**config.mk**
```make
export PLATFORM = ihp-sg13g2
export DESIGN_NAME = wb_cache_control_flat
export DESIGN_NICKNAME = d
export VERILOG_FILES = /design/src/rtl/cache_types.sv /design/src/rtl/wb_cache_control_if.sv /design/src/rtl/victim_select.sv /design/src/rtl/wb_cache_control.sv /design/src/flat_wrapper.sv
export SDC_FILE = /design/constraint.sdc
export NUM_CORES = 1
export LEC_CHECK = 0
export BUFFER_PORTS_ARGS = -buffer_cell sg13g2_buf_1
export CAP_MARGIN = 10
export CORE_AREA = 20 20 83 86
export DETAILED_ROUTE_END_ITERATION = 8
export DIE_AREA = 0 0 103 106
export SKIP_CTS_REPAIR_TIMING = 1
export SYNTH_ARGS = -nofsm -noshare
export SYNTH_HDL_FRONTEND = slang
export SYNTH_SLANG_ARGS = --single-unit
```
**constraint.sdc**
```tcl
create_clock -name clk -period 0.95 [get_ports clk]
set_input_delay 0.19 -clock clk [delete_from_list [all_inputs] [get_ports clk]]
set_output_delay 0.19 -clock clk [all_outputs]
set_load 0.1 [all_outputs]
```
**src/rtl/cache_types.sv**
```systemverilog
// -----------------------------------------------------------------------------
// cache_types
//   Shared types and WAYS-derived constants for the write-back cache
//   controller slice.
//
//   Contents:
//     state_e    - controller state encoding (HIT, WRITEBACK, FETCH, ALLOCATE)
//     MAX_WAYS   - largest supported associativity
//     MAX_WAY_W  - way-index width at MAX_WAYS
//     way_w_for  - encoded way-index width for a given associativity
//     legal_ways - true for the supported associativities (2, 4, 8)
// -----------------------------------------------------------------------------
package cache_types;

    typedef enum logic [1:0] {
        ST_HIT       = 2'd0,
        ST_WRITEBACK = 2'd1,
        ST_FETCH     = 2'd2,
        ST_ALLOCATE  = 2'd3
    } state_e;

    localparam int MAX_WAYS  = 8;
    localparam int MAX_WAY_W = $clog2(MAX_WAYS);

    function automatic int way_w_for(input int ways);
        return $clog2(ways);
    endfunction

    function automatic bit legal_ways(input int ways);
        return (ways == 2) || (ways == 4) || (ways == 8);
    endfunction

endpackage : cache_types

```
**src/rtl/wb_cache_control_if.sv**
```systemverilog
// -----------------------------------------------------------------------------
// wb_cache_control_if
//   Bundles the CPU handshake, physical-memory handshake and datapath
//   status/control signals of the cache controller.
//
//   Parameters:
//     WAYS  - associativity (2, 4 or 8)
//     WAY_W - encoded way-index width
//
//   Modports:
//     slave  - the controller: takes requests and way status, drives controls
//     master - the surrounding CPU / memory / datapath side
//
//   Signals:
//     mem_read, mem_write      CPU request, held until mem_resp
//     mem_resp                 one-cycle CPU completion pulse
//     pmem_read, pmem_write    physical-memory line requests
//     pmem_resp                physical-memory completion pulse
//     way_hit                  per-way tag match and valid
//     way_valid, way_dirty     per-way status bits of the indexed set
//     lru_way                  least-recently-used way of the indexed set
//     load_way                 one-hot load enable for data/tag/valid
//     set_dirty, clr_dirty     dirty-bit update for the loaded way
//     load_lru                 update LRU with access_way
//     access_way               way being accessed
//     cache_in_mux_sel         0 = line from pmem, 1 = CPU write merge
//     pmem_addr_sel            0 = CPU address, 1 = victim tag address
// -----------------------------------------------------------------------------
interface wb_cache_control_if
    import cache_types::*;
#(
    parameter int WAYS  = 2,
    parameter int WAY_W = way_w_for(WAYS)
);

    logic             mem_read;
    logic             mem_write;
    logic             mem_resp;
    logic             pmem_read;
    logic             pmem_write;
    logic             pmem_resp;
    logic [WAYS-1:0]  way_hit;
    logic [WAYS-1:0]  way_valid;
    logic [WAYS-1:0]  way_dirty;
    logic [WAY_W-1:0] lru_way;
    logic [WAYS-1:0]  load_way;
    logic             set_dirty;
    logic             clr_dirty;
    logic             load_lru;
    logic [WAY_W-1:0] access_way;
    logic             cache_in_mux_sel;
    logic             pmem_addr_sel;

    modport slave (
        input  mem_read, mem_write, pmem_resp,
        input  way_hit, way_valid, way_dirty, lru_way,
        output mem_resp, pmem_read, pmem_write,
        output load_way, set_dirty, clr_dirty, load_lru,
        output access_way, cache_in_mux_sel, pmem_addr_sel
    );

    modport master (
        output mem_read, mem_write, pmem_resp,
        output way_hit, way_valid, way_dirty, lru_way,
        input  mem_resp, pmem_read, pmem_write,
        input  load_way, set_dirty, clr_dirty, load_lru,
        input  access_way, cache_in_mux_sel, pmem_addr_sel
    );

endinterface : wb_cache_control_if

```
**src/rtl/victim_select.sv**
```systemverilog
// -----------------------------------------------------------------------------
// victim_select
//   Chooses the replacement way for a miss: the lowest-index invalid way if
//   the set has one, otherwise the LRU way. Purely combinational.
//
//   Parameters:
//     WAYS  - associativity (2, 4 or 8)
//     WAY_W - encoded way-index width
//
//   Ports:
//     way_valid  in   WAYS   valid bits of the indexed set
//     lru_way    in   WAY_W  least-recently-used way
//     victim     out  WAY_W  selected replacement way
// -----------------------------------------------------------------------------
module victim_select
    import cache_types::*;
#(
    parameter int WAYS  = 2,
    parameter int WAY_W = way_w_for(WAYS)
) (
    input  logic [WAYS-1:0]  way_valid,
    input  logic [WAY_W-1:0] lru_way,
    output logic [WAY_W-1:0] victim
);

    // Scanning from the top down lets the lowest invalid way win without a
    // separate "found" flag.
    always_comb begin
        victim = lru_way;
        for (int i = WAYS - 1; i >= 0; i--) begin
            if (!way_valid[i]) begin
                victim = WAY_W'(i);
            end
        end
    end

endmodule : victim_select

```
**src/rtl/wb_cache_control.sv**
```systemverilog
// -----------------------------------------------------------------------------
// wb_cache_control
//   Control FSM for a set-associative write-back, write-allocate cache.
//   Hits complete in the HIT state in a single cycle. A miss latches a
//   victim way, writes it back to physical memory if it is valid and dirty,
//   fetches the new line, loads it in ALLOCATE and returns to HIT, where the
//   still-held CPU request is replayed and hits.
//
//   Parameters:
//     WAYS  - associativity (2, 4 or 8)
//     WAY_W - encoded way-index width
//
//   Ports:
//     clk    in  sole clock, rising edge
//     rst_n  in  asynchronous active-low reset; forces HIT and quiet outputs
//     bus    wb_cache_control_if.slave - CPU, pmem and datapath signals
// -----------------------------------------------------------------------------
module wb_cache_control
    import cache_types::*;
#(
    parameter int WAYS  = 2,
    parameter int WAY_W = way_w_for(WAYS)
) (
    input  logic                clk,
    input  logic                rst_n,
    wb_cache_control_if.slave   bus
);

    state_e           state;
    state_e           state_next;
    logic [WAY_W-1:0] victim_q;
    logic [WAY_W-1:0] victim_d;
    logic [WAY_W-1:0] victim_sel;
    logic [WAY_W-1:0] hit_idx;
    logic             hit_any;
    logic             req;
    logic             is_write;
    logic             victim_wb;

    victim_select #(
        .WAYS  (WAYS),
        .WAY_W (WAY_W)
    ) u_victim_select (
        .way_valid (bus.way_valid),
        .lru_way   (bus.lru_way),
        .victim    (victim_sel)
    );

    // Lowest-index set bit of way_hit; several ways should never match, but
    // the priority keeps access_way well defined if they do.
    always_comb begin
        hit_idx = '0;
        for (int i = WAYS - 1; i >= 0; i--) begin
            if (bus.way_hit[i]) begin
                hit_idx = WAY_W'(i);
            end
        end
    end

    assign hit_any   = |bus.way_hit;
    assign req       = bus.mem_read | bus.mem_write;
    // A simultaneous read and write is serviced as a write.
    assign is_write  = bus.mem_write;
    assign victim_wb = bus.way_valid[victim_sel] & bus.way_dirty[victim_sel];

    // NOTE: state registers use non-blocking assignments so every flop samples
    // the pre-edge values of its neighbours, matching real hardware.
    always_ff @(posedge clk or negedge rst_n) begin
        if (!rst_n) begin
            state    <= ST_HIT;
            victim_q <= '0;
        end else begin
            state    <= state_next;
            victim_q <= victim_d;
        end
    end

    // NOTE: every signal driven here gets a default before the case statement;
    // a path that leaves one unassigned would otherwise infer a latch.
    always_comb begin
        state_next           = state;
        victim_d             = victim_q;
        bus.mem_resp         = 1'b0;
        bus.pmem_read        = 1'b0;
        bus.pmem_write       = 1'b0;
        bus.load_way         = '0;
        bus.set_dirty        = 1'b0;
        bus.clr_dirty        = 1'b0;
        bus.load_lru         = 1'b0;
        bus.access_way       = '0;
        bus.cache_in_mux_sel = 1'b0;
        bus.pmem_addr_sel    = 1'b0;

        // NOTE: the outputs are decoded from the state but also from live
        // request inputs in HIT, so the reset flop alone cannot silence them;
        // gating with rst_n keeps every output low for the whole reset pulse.
        if (rst_n) begin
            unique case (state)
                ST_HIT: begin
                    if (req) begin
                        if (hit_any) begin
                            bus.mem_resp   = 1'b1;
                            bus.load_lru   = 1'b1;
                            bus.access_way = hit_idx;
                            if (is_write) begin
                                bus.load_way         = WAYS'(1) << hit_idx;
                                bus.cache_in_mux_sel = 1'b1;
                                bus.set_dirty        = 1'b1;
                            end
                        end else begin
                            // The victim is captured once here and held until
                            // ALLOCATE, so LRU updates from other traffic
                            // cannot redirect the fill.
                            victim_d   = victim_sel;
                            state_next = victim_wb ? ST_WRITEBACK : ST_FETCH;
                        end
                    end
                end

                ST_WRITEBACK: begin
                    bus.pmem_write    = 1'b1;
                    bus.pmem_addr_sel = 1'b1;
                    bus.access_way    = victim_q;
                    if (bus.pmem_resp) begin
                        state_next = ST_FETCH;
                    end
                end

                ST_FETCH: begin
                    bus.pmem_read  = 1'b1;
                    bus.access_way = victim_q;
                    if (bus.pmem_resp) begin
                        state_next = ST_ALLOCATE;
                    end
                end

                ST_ALLOCATE: begin
                    // The freshly fetched line is clean; the replayed write in
                    // HIT will set the dirty bit again if needed.
                    bus.load_way   = WAYS'(1) << victim_q;
                    bus.clr_dirty  = 1'b1;
                    bus.access_way = victim_q;
                    state_next     = ST_HIT;
                end

                default: begin
                    state_next = ST_HIT;
                end
            endcase
        end
    end

endmodule : wb_cache_control

```
**src/flat_wrapper.sv**
```systemverilog
// flat-port wrapper written by rule: the top's interface ports become plain ports
module wb_cache_control_flat import cache_types::*;
#(
    parameter int WAYS  = 2,
    parameter int WAY_W = way_w_for(WAYS)
)
  (clk, rst_n, bus_mem_read, bus_mem_write, bus_pmem_resp, bus_way_hit, bus_way_valid, bus_way_dirty, bus_lru_way, bus_mem_resp, bus_pmem_read, bus_pmem_write, bus_load_way, bus_set_dirty, bus_clr_dirty, bus_load_lru, bus_access_way, bus_cache_in_mux_sel, bus_pmem_addr_sel);
  wb_cache_control_if #(.WAYS(WAYS), .WAY_W(WAY_W)) bus_i ();
  input  logic clk;
  input  logic rst_n;
  input wire logic [$bits(bus_i.mem_read)-1:0] bus_mem_read;
  input wire logic [$bits(bus_i.mem_write)-1:0] bus_mem_write;
  input wire logic [$bits(bus_i.pmem_resp)-1:0] bus_pmem_resp;
  input wire logic [$bits(bus_i.way_hit)-1:0] bus_way_hit;
  input wire logic [$bits(bus_i.way_valid)-1:0] bus_way_valid;
  input wire logic [$bits(bus_i.way_dirty)-1:0] bus_way_dirty;
  input wire logic [$bits(bus_i.lru_way)-1:0] bus_lru_way;
  output wire logic [$bits(bus_i.mem_resp)-1:0] bus_mem_resp;
  output wire logic [$bits(bus_i.pmem_read)-1:0] bus_pmem_read;
  output wire logic [$bits(bus_i.pmem_write)-1:0] bus_pmem_write;
  output wire logic [$bits(bus_i.load_way)-1:0] bus_load_way;
  output wire logic [$bits(bus_i.set_dirty)-1:0] bus_set_dirty;
  output wire logic [$bits(bus_i.clr_dirty)-1:0] bus_clr_dirty;
  output wire logic [$bits(bus_i.load_lru)-1:0] bus_load_lru;
  output wire logic [$bits(bus_i.access_way)-1:0] bus_access_way;
  output wire logic [$bits(bus_i.cache_in_mux_sel)-1:0] bus_cache_in_mux_sel;
  output wire logic [$bits(bus_i.pmem_addr_sel)-1:0] bus_pmem_addr_sel;
  assign bus_i.mem_read = bus_mem_read;
  assign bus_i.mem_write = bus_mem_write;
  assign bus_i.pmem_resp = bus_pmem_resp;
  assign bus_i.way_hit = bus_way_hit;
  assign bus_i.way_valid = bus_way_valid;
  assign bus_i.way_dirty = bus_way_dirty;
  assign bus_i.lru_way = bus_lru_way;
  assign bus_mem_resp = bus_i.mem_resp;
  assign bus_pmem_read = bus_i.pmem_read;
  assign bus_pmem_write = bus_i.pmem_write;
  assign bus_load_way = bus_i.load_way;
  assign bus_set_dirty = bus_i.set_dirty;
  assign bus_clr_dirty = bus_i.clr_dirty;
  assign bus_load_lru = bus_i.load_lru;
  assign bus_access_way = bus_i.access_way;
  assign bus_cache_in_mux_sel = bus_i.cache_in_mux_sel;
  assign bus_pmem_addr_sel = bus_i.pmem_addr_sel;
  wb_cache_control #(.WAYS(WAYS), .WAY_W(WAY_W)) u_core (.clk(clk), .rst_n(rst_n), .bus(bus_i));
endmodule
```
==> results of run 1 <==
## cells in the mapped netlist (2+ instances only)
cell,count,area [um^2]
a21oi_1,2,18.1
a221oi_1,2,29.0
buf_1,3,21.8
dfrbpq_1,3,147
inv_1,3,16.3
mux2_1,2,36.3
nand2_1,4,29.0
nand2b_1,2,18.1
nand3_1,2,18.1
nor2_1,4,29.0
nor2_2,2,21.8
nor3_1,2,18.1
o21ai_1,4,36.3
## power by group through the flow
| stage | clock (mW) | sequential (mW) | combinational (mW) |
|---|---|---|---|
| finish | 0.108 | 0.304 | 0.830 |
| global route | 0.120 | 0.308 | 0.872 |
| CTS | 0.111 | 0.304 | 0.823 |
| detailed placement | 0 | 0.305 | 0.821 |
| global placement | 0 | 0.305 | 0.816 |
| floorplan | 0 | 0.314 | 0.550 |
## sequential cells by signal (all words and copies together), names as in the netlist
signal           count
u_core.state         2
u_core.victim_q      1
## cell families after synthesis
| kind of cell | count (synthesis) | share of synthesized area, % |
|---|---|---|
| AOI/OAI and AO/OA | 8 | 15.9 |
| and+or+nand+nor | 23 | 41.9 |
| muxes | 2 | 6.92 |
| DFF | 3 | 28.0 |
| buffers and inverters | 6 | 7.27 |
## metal layers
| metal | wire length [um] | track usage (%) | vias up |
|---|---|---|---|
| Metal5 | 0 | 0 | - |
| Metal4 | 0 | 0 | 0 |
| Metal3 | 813 | 3.75 | 0 |
| Metal2 | 787 | 5.20 | 165 |
| Metal1 | - | - | 219 |
## worst max-delay path by stage
stage | end | slack [ns] | from | cells past startpoint
after CTS | bus_load_way[1] | -0.13 | u_core.state[0]$_DFFE_PN0P_ | 4
after global placement | bus_access_way | -0.08 | bus_way_hit[0] | 6
final | bus_load_way[1] | -0.09 | u_core.state[1]$_DFFE_PN0P_ | 4
after global routing | bus_load_way[1] | -0.16 | u_core.state[1]$_DFFE_PN0P_ | 4
after detailed placement | bus_access_way | -0.08 | bus_way_hit[0] | 6
after floorplan | bus_load_way[0] | -0.44 | u_core.state[0]$_DFFE_PN0P_ | 3
## metrics by stage
| step | setup slack, ns | power [mW] |
|---|---|---|
| floorplan | -0.441 | 0.864 |
| global placement | -0.0755 | 1.12 |
| detailed placement | -0.0831 | 1.13 |
| CTS | -0.135 | 1.24 |
| global route | -0.163 | 1.30 |
| finish | -0.0913 | 1.24 |
## worst max-delay path, stage by stage (launching register included)
cell	delay (ns)
dfrbpq_2	0.20
nor2_2	0.06
nand3_1	0.12
o21ai_1	0.18
buf_8	0.15
## final cells by class
cell class                 count  area, um^2  share of cell area, %
timing repair buffer          36         441                   43.0
multi-input combinational     33         370                   36.1
sequential                     3         151                   14.7
inverter                       3        30.8                   3.01
clock buffer                   3        27.2                   2.65
clock inverter                 1        5.44                  0.531
==> impl_metrics.toml, run 1 <==
[min_path]
min_path_type = "in2reg"
hold_depth = 3
hp-start = "bus_way_valid[0]"
holdPathEnd = "u_core.state[0]$_DFFE_PN0P_"

[pwr]
pwr-share-seq_pct = 24.5
ir_drop_mv = 6.73
power_density_nw_per_um2 = 1210
leakage_nw = 182
clkPwrFrac_pct = 8.7
intPower_mw = 0.647
combPwrFrac_pct = 66.8
p_switching_mw = 0.595
switching_share_pct = 47.9

[placement]
gp_congestion = 0.545
post-dp-hpwl_um = 1450
dp_cells = 73
io_buffers = 22
place_area_um2 = 976

[cells_and_area]
nFillCells = 261
final_area_um2 = 1030
n_antenna_cell = 0
fin_nets = 92
layout.cells.non_filler = 79
syn2layout_area_growth_pct = 95.5
final_cell_mix = "buf_1, buf_8, nor2_2, o21ai_1"
drive_gt1_share_pct = 38.0
layout_commonest_cell = "buf_1"
utilization_pct = 27.2

[setup_path]
end_kind = "output port"
timing.rr.end = "u_core.state[0]$_DFFE_PN0P_"
required_ns = 0.76
r2r_start = "u_core.state[1]$_DFFE_PN0P_"
start_kind = "flop"
reg2reg_slack_ns = 0.14
crit_fanout = 4
rr_worst_depth = 5
worstSetupPathType = "reg2out"
worst-endpoint-arrival_ns = 0.85

[logic_synthesis]
synth_cells = 42
ys_ff_latch = 3
synth_area_um2 = 524
syn_nets = 54
synth-warning-count = 1
ys.flop_type = "dfrbpq_1"
synth_cell_type_count = 20
ys_seq_area_share_pct = 28.0
avgSynthCellArea_um2 = 12.5

[timing]
slew_viol_final = 0
setup_ws_ns = -0.0913
relSlewSlack_pct = 93.6
fanout_violations = 0
tns_ns = -0.720
rsz0062_at_grt = "yes"
fin_worst_skew_ns = 0.00409
timing.final.crit_period_ns = 1.04
fin_worst_hold_slack_ns = 0.268
setup_viol = 10
fin_crit_sh_pct = 110
final-hold-violation-count = 0
worst_pin_slew_ns = 0.160
fmaxAchievable_mhz = 960

[floorplanning]
num_tap_cells = 0
die-area_um2 = 10900
io_pins = 23
fp.coreArea_um2 = 3770
initial_utilization_pct = 13.9
rows = 16
die-width_um = 103
die_h_um = 106

[global_routing]
grt_usage_pct = 2.19
grt_pass1_wl_um = 2460
grt_max_degree = 6
globalRouteOverflowTotal = 0
antenna_found_initial = 0
grt_pass1_vias = 428

[outcome]
status = "finished with violations"
violations = "negative setup slack"

[detailed_routing]
ant_nets = 0
vias_per_cell = 4.86
first_pass_iters = 2
num_vias = 384
drc = 0
wl_per_cell_um = 20.3
dr.first_iter.drc_count = 17
wl_um = 1600

[clock_tree]
clock_tree.root_cell = "buf_2"
cts_htree_levels = 1
cts_sinks = 3
clk_latency_ns = 0.14
cts_made_buffers = 3
clk_pin_slew_worst_paths_ns = 0.03
cts_tree = "built"
cts_buffer_depth = 2

[flow_run]
drv_cap = 0
(Power assumes the default switching activity.)
==> run 2: changes to the inputs <==
==> constraint.sdc (replaced) <==
create_clock -name clk -period 0.95 [get_ports clk]
set_input_delay 0.19 -clock clk [delete_from_list [all_inputs] [get_ports clk]]
set_output_delay 0.19 -clock clk [all_outputs]
set_load 0.05 [all_outputs]
==> impl_metrics.toml, run 2 (synthesis results as in run 1) <==
[cells_and_area]
layout_commonest_cell = "buf_1"
fin_nets = 90
nFillCells = 273
top_register = "u_core.state"
layout.cells.non_filler = 77
largest_reg_flops = 2
final-seq-area_um2 = 151
drive_gt1_share_pct = 40.3
syn2layout_area_growth_pct = 93.4
n_antenna_cell = 0
multiInputGateArea_um2 = 367
final_cell_mix = "buf_1, buf_8, buf_2"
largestRegisters = "u_core.state: 2 flops, u_core.victim_q: 1 flops"

[timing]
relSlewSlack_pct = 93.5
final-hold-violation-count = 0
slew_viol_final = 0
setup_ws_ns = -0.0966
fin_worst_skew_ns = 0.00202
worst_pin_slew_ns = 0.164
timing.final.crit_period_ns = 1.05
fin_crit_sh_pct = 110
fanout_violations = 0
rsz0062_at_grt = "yes"
setup_viol = 9
fin_worst_hold_slack_ns = 0.260
fmaxAchievable_mhz = 955

[min_path]
holdPathEnd = "u_core.state[0]$_DFFE_PN0P_"
min_path_type = "in2reg"
hp-start = "bus_way_valid[0]"
hold_depth = 3

[detailed_routing]
wl_um = 1630
first_pass_iters = 3
drc = 0
dr.first_iter.drc_count = 23
wl_per_cell_um = 21.2
num_vias = 363
ant_nets = 0
vias_per_cell = 4.71

[outcome]
status = "finished with violations"
violations = "negative setup slack"

[pwr]
leakage_nw = 180
ir_drop_mv = 5.10
power_density_nw_per_um2 = 1070

[setup_path]
timing.rr.end = "u_core.state[0]$_DFFE_PN0P_"
crit_chain = "buf_1 -> or4_2 -> a21oi_2 -> buf_8"
rr_worst_depth = 5
required_ns = 0.76
max_stage_delay_ns = 0.25
end_kind = "output port"
r2r_start = "u_core.state[1]$_DFFE_PN0P_"
worstPathBufferInverterCount = 2
crit_slowest_cell = "or4_2"
cp_top_family = "simple AND/OR/NAND/NOR gates"
crit_fanout = 4
reg2reg_slack_ns = 0.18
worstSetupPathType = "reg2out"
start_kind = "flop"
worst-endpoint-arrival_ns = 0.86

[floorplanning]
die_h_um = 106
rows = 16
fp.coreArea_um2 = 3770
num_tap_cells = 0
initial_utilization_pct = 13.9
die-area_um2 = 10900
die-width_um = 103
io_pins = 23

[flow_run]
drv_cap = 0

[placement]
gp_congestion = 0.541
io_buffers = 22
dp_cells = 70
post-dp-hpwl_um = 1410

[clock_tree]
cts_sinks = 3
clock_tree.root_cell = "buf_2"
cts_made_buffers = 3
cts_buffer_depth = 2
cts_htree_levels = 1
clk_latency_ns = 0.14
clk_pin_slew_worst_paths_ns = 0.03
cts_tree = "built"

[global_routing]
antenna_found_initial = 0
grt_pass1_wl_um = 2480
grt_pass1_vias = 392
globalRouteOverflowTotal = 0
grt_usage_pct = 2.22
grt_max_degree = 7
[run 2: cell types whose count changed in the layout (fill, tap and decap cells not counted), sizes merged]
cell  previous run  this run
buf             39        37
[run 2: per-stage QoR]
step	instance area, um^2	setup TNS, ns	power, mW	util (%)	setup WS, ns
detailed placement	940	-0.0308	0.949	24.9	-0.0308
CTS	973	-0.577	1.06	25.8	-0.0973
floorplan	588	-0.339	0.677	-	-0.0994
global placement	940	-0.0308	0.942	24.9	-0.0308
finish	1010	-0.592	1.09	26.9	-0.0966
global route	1010	-1.19	1.15	26.9	-0.151
[run 2: worst reg2reg max path, stage by stage, from the launching register on]
cell and delay (ns):
dfrbpq_2 0.20, buf_1 0.11, inv_2 0.05, nor3_2 0.11, a221oi_1 0.12, o21ai_1 0.05
[run 2: final cells by class]
cell class	instances	area share (%)
timing repair buffer	34	44.0
multi-input combinational	33	36.1
sequential	3	14.8
clock buffer	3	2.68
inverter	3	1.79
clock inverter	1	0.537
[run 2: metal layers]
layer   routed length (um)  GRT usage (%)  share of wire, %
Metal5                   0              0                 0
Metal4                  14              0              0.86
Metal2                 897           6.21                55
Metal3                 717           3.13                44
[run 2: worst max-delay path by stage]
| stage | start | endpoint | slack [ns] | cells after the start |
|---|---|---|---|---|
| 2_1_floorplan | u_core.state[0]$_DFFE_PN0P_ | bus_load_way[0] | -0.1 | 3 |
| 3_3_place_gp | bus_way_hit[0] | bus_access_way | -0.03 | 6 |
| 3_5_place_dp | bus_way_hit[0] | bus_access_way | -0.03 | 6 |
| 4_1_cts | u_core.state[0]$_DFFE_PN0P_ | bus_mem_resp | -0.1 | 5 |
| 5_1_grt | u_core.state[1]$_DFFE_PN0P_ | bus_mem_resp | -0.15 | 5 |
| 6_report | u_core.state[1]$_DFFE_PN0P_ | bus_access_way | -0.1 | 4 |
[run 2: report_power, final]
| group | internal, mW | switching, mW | total (mW) |
|---|---|---|---|
| combinational | 0.329 | 0.343 | 0.671 |
| clock | 0.0648 | 0.0456 | 0.111 |
| sequential | 0.264 | 0.0401 | 0.304 |
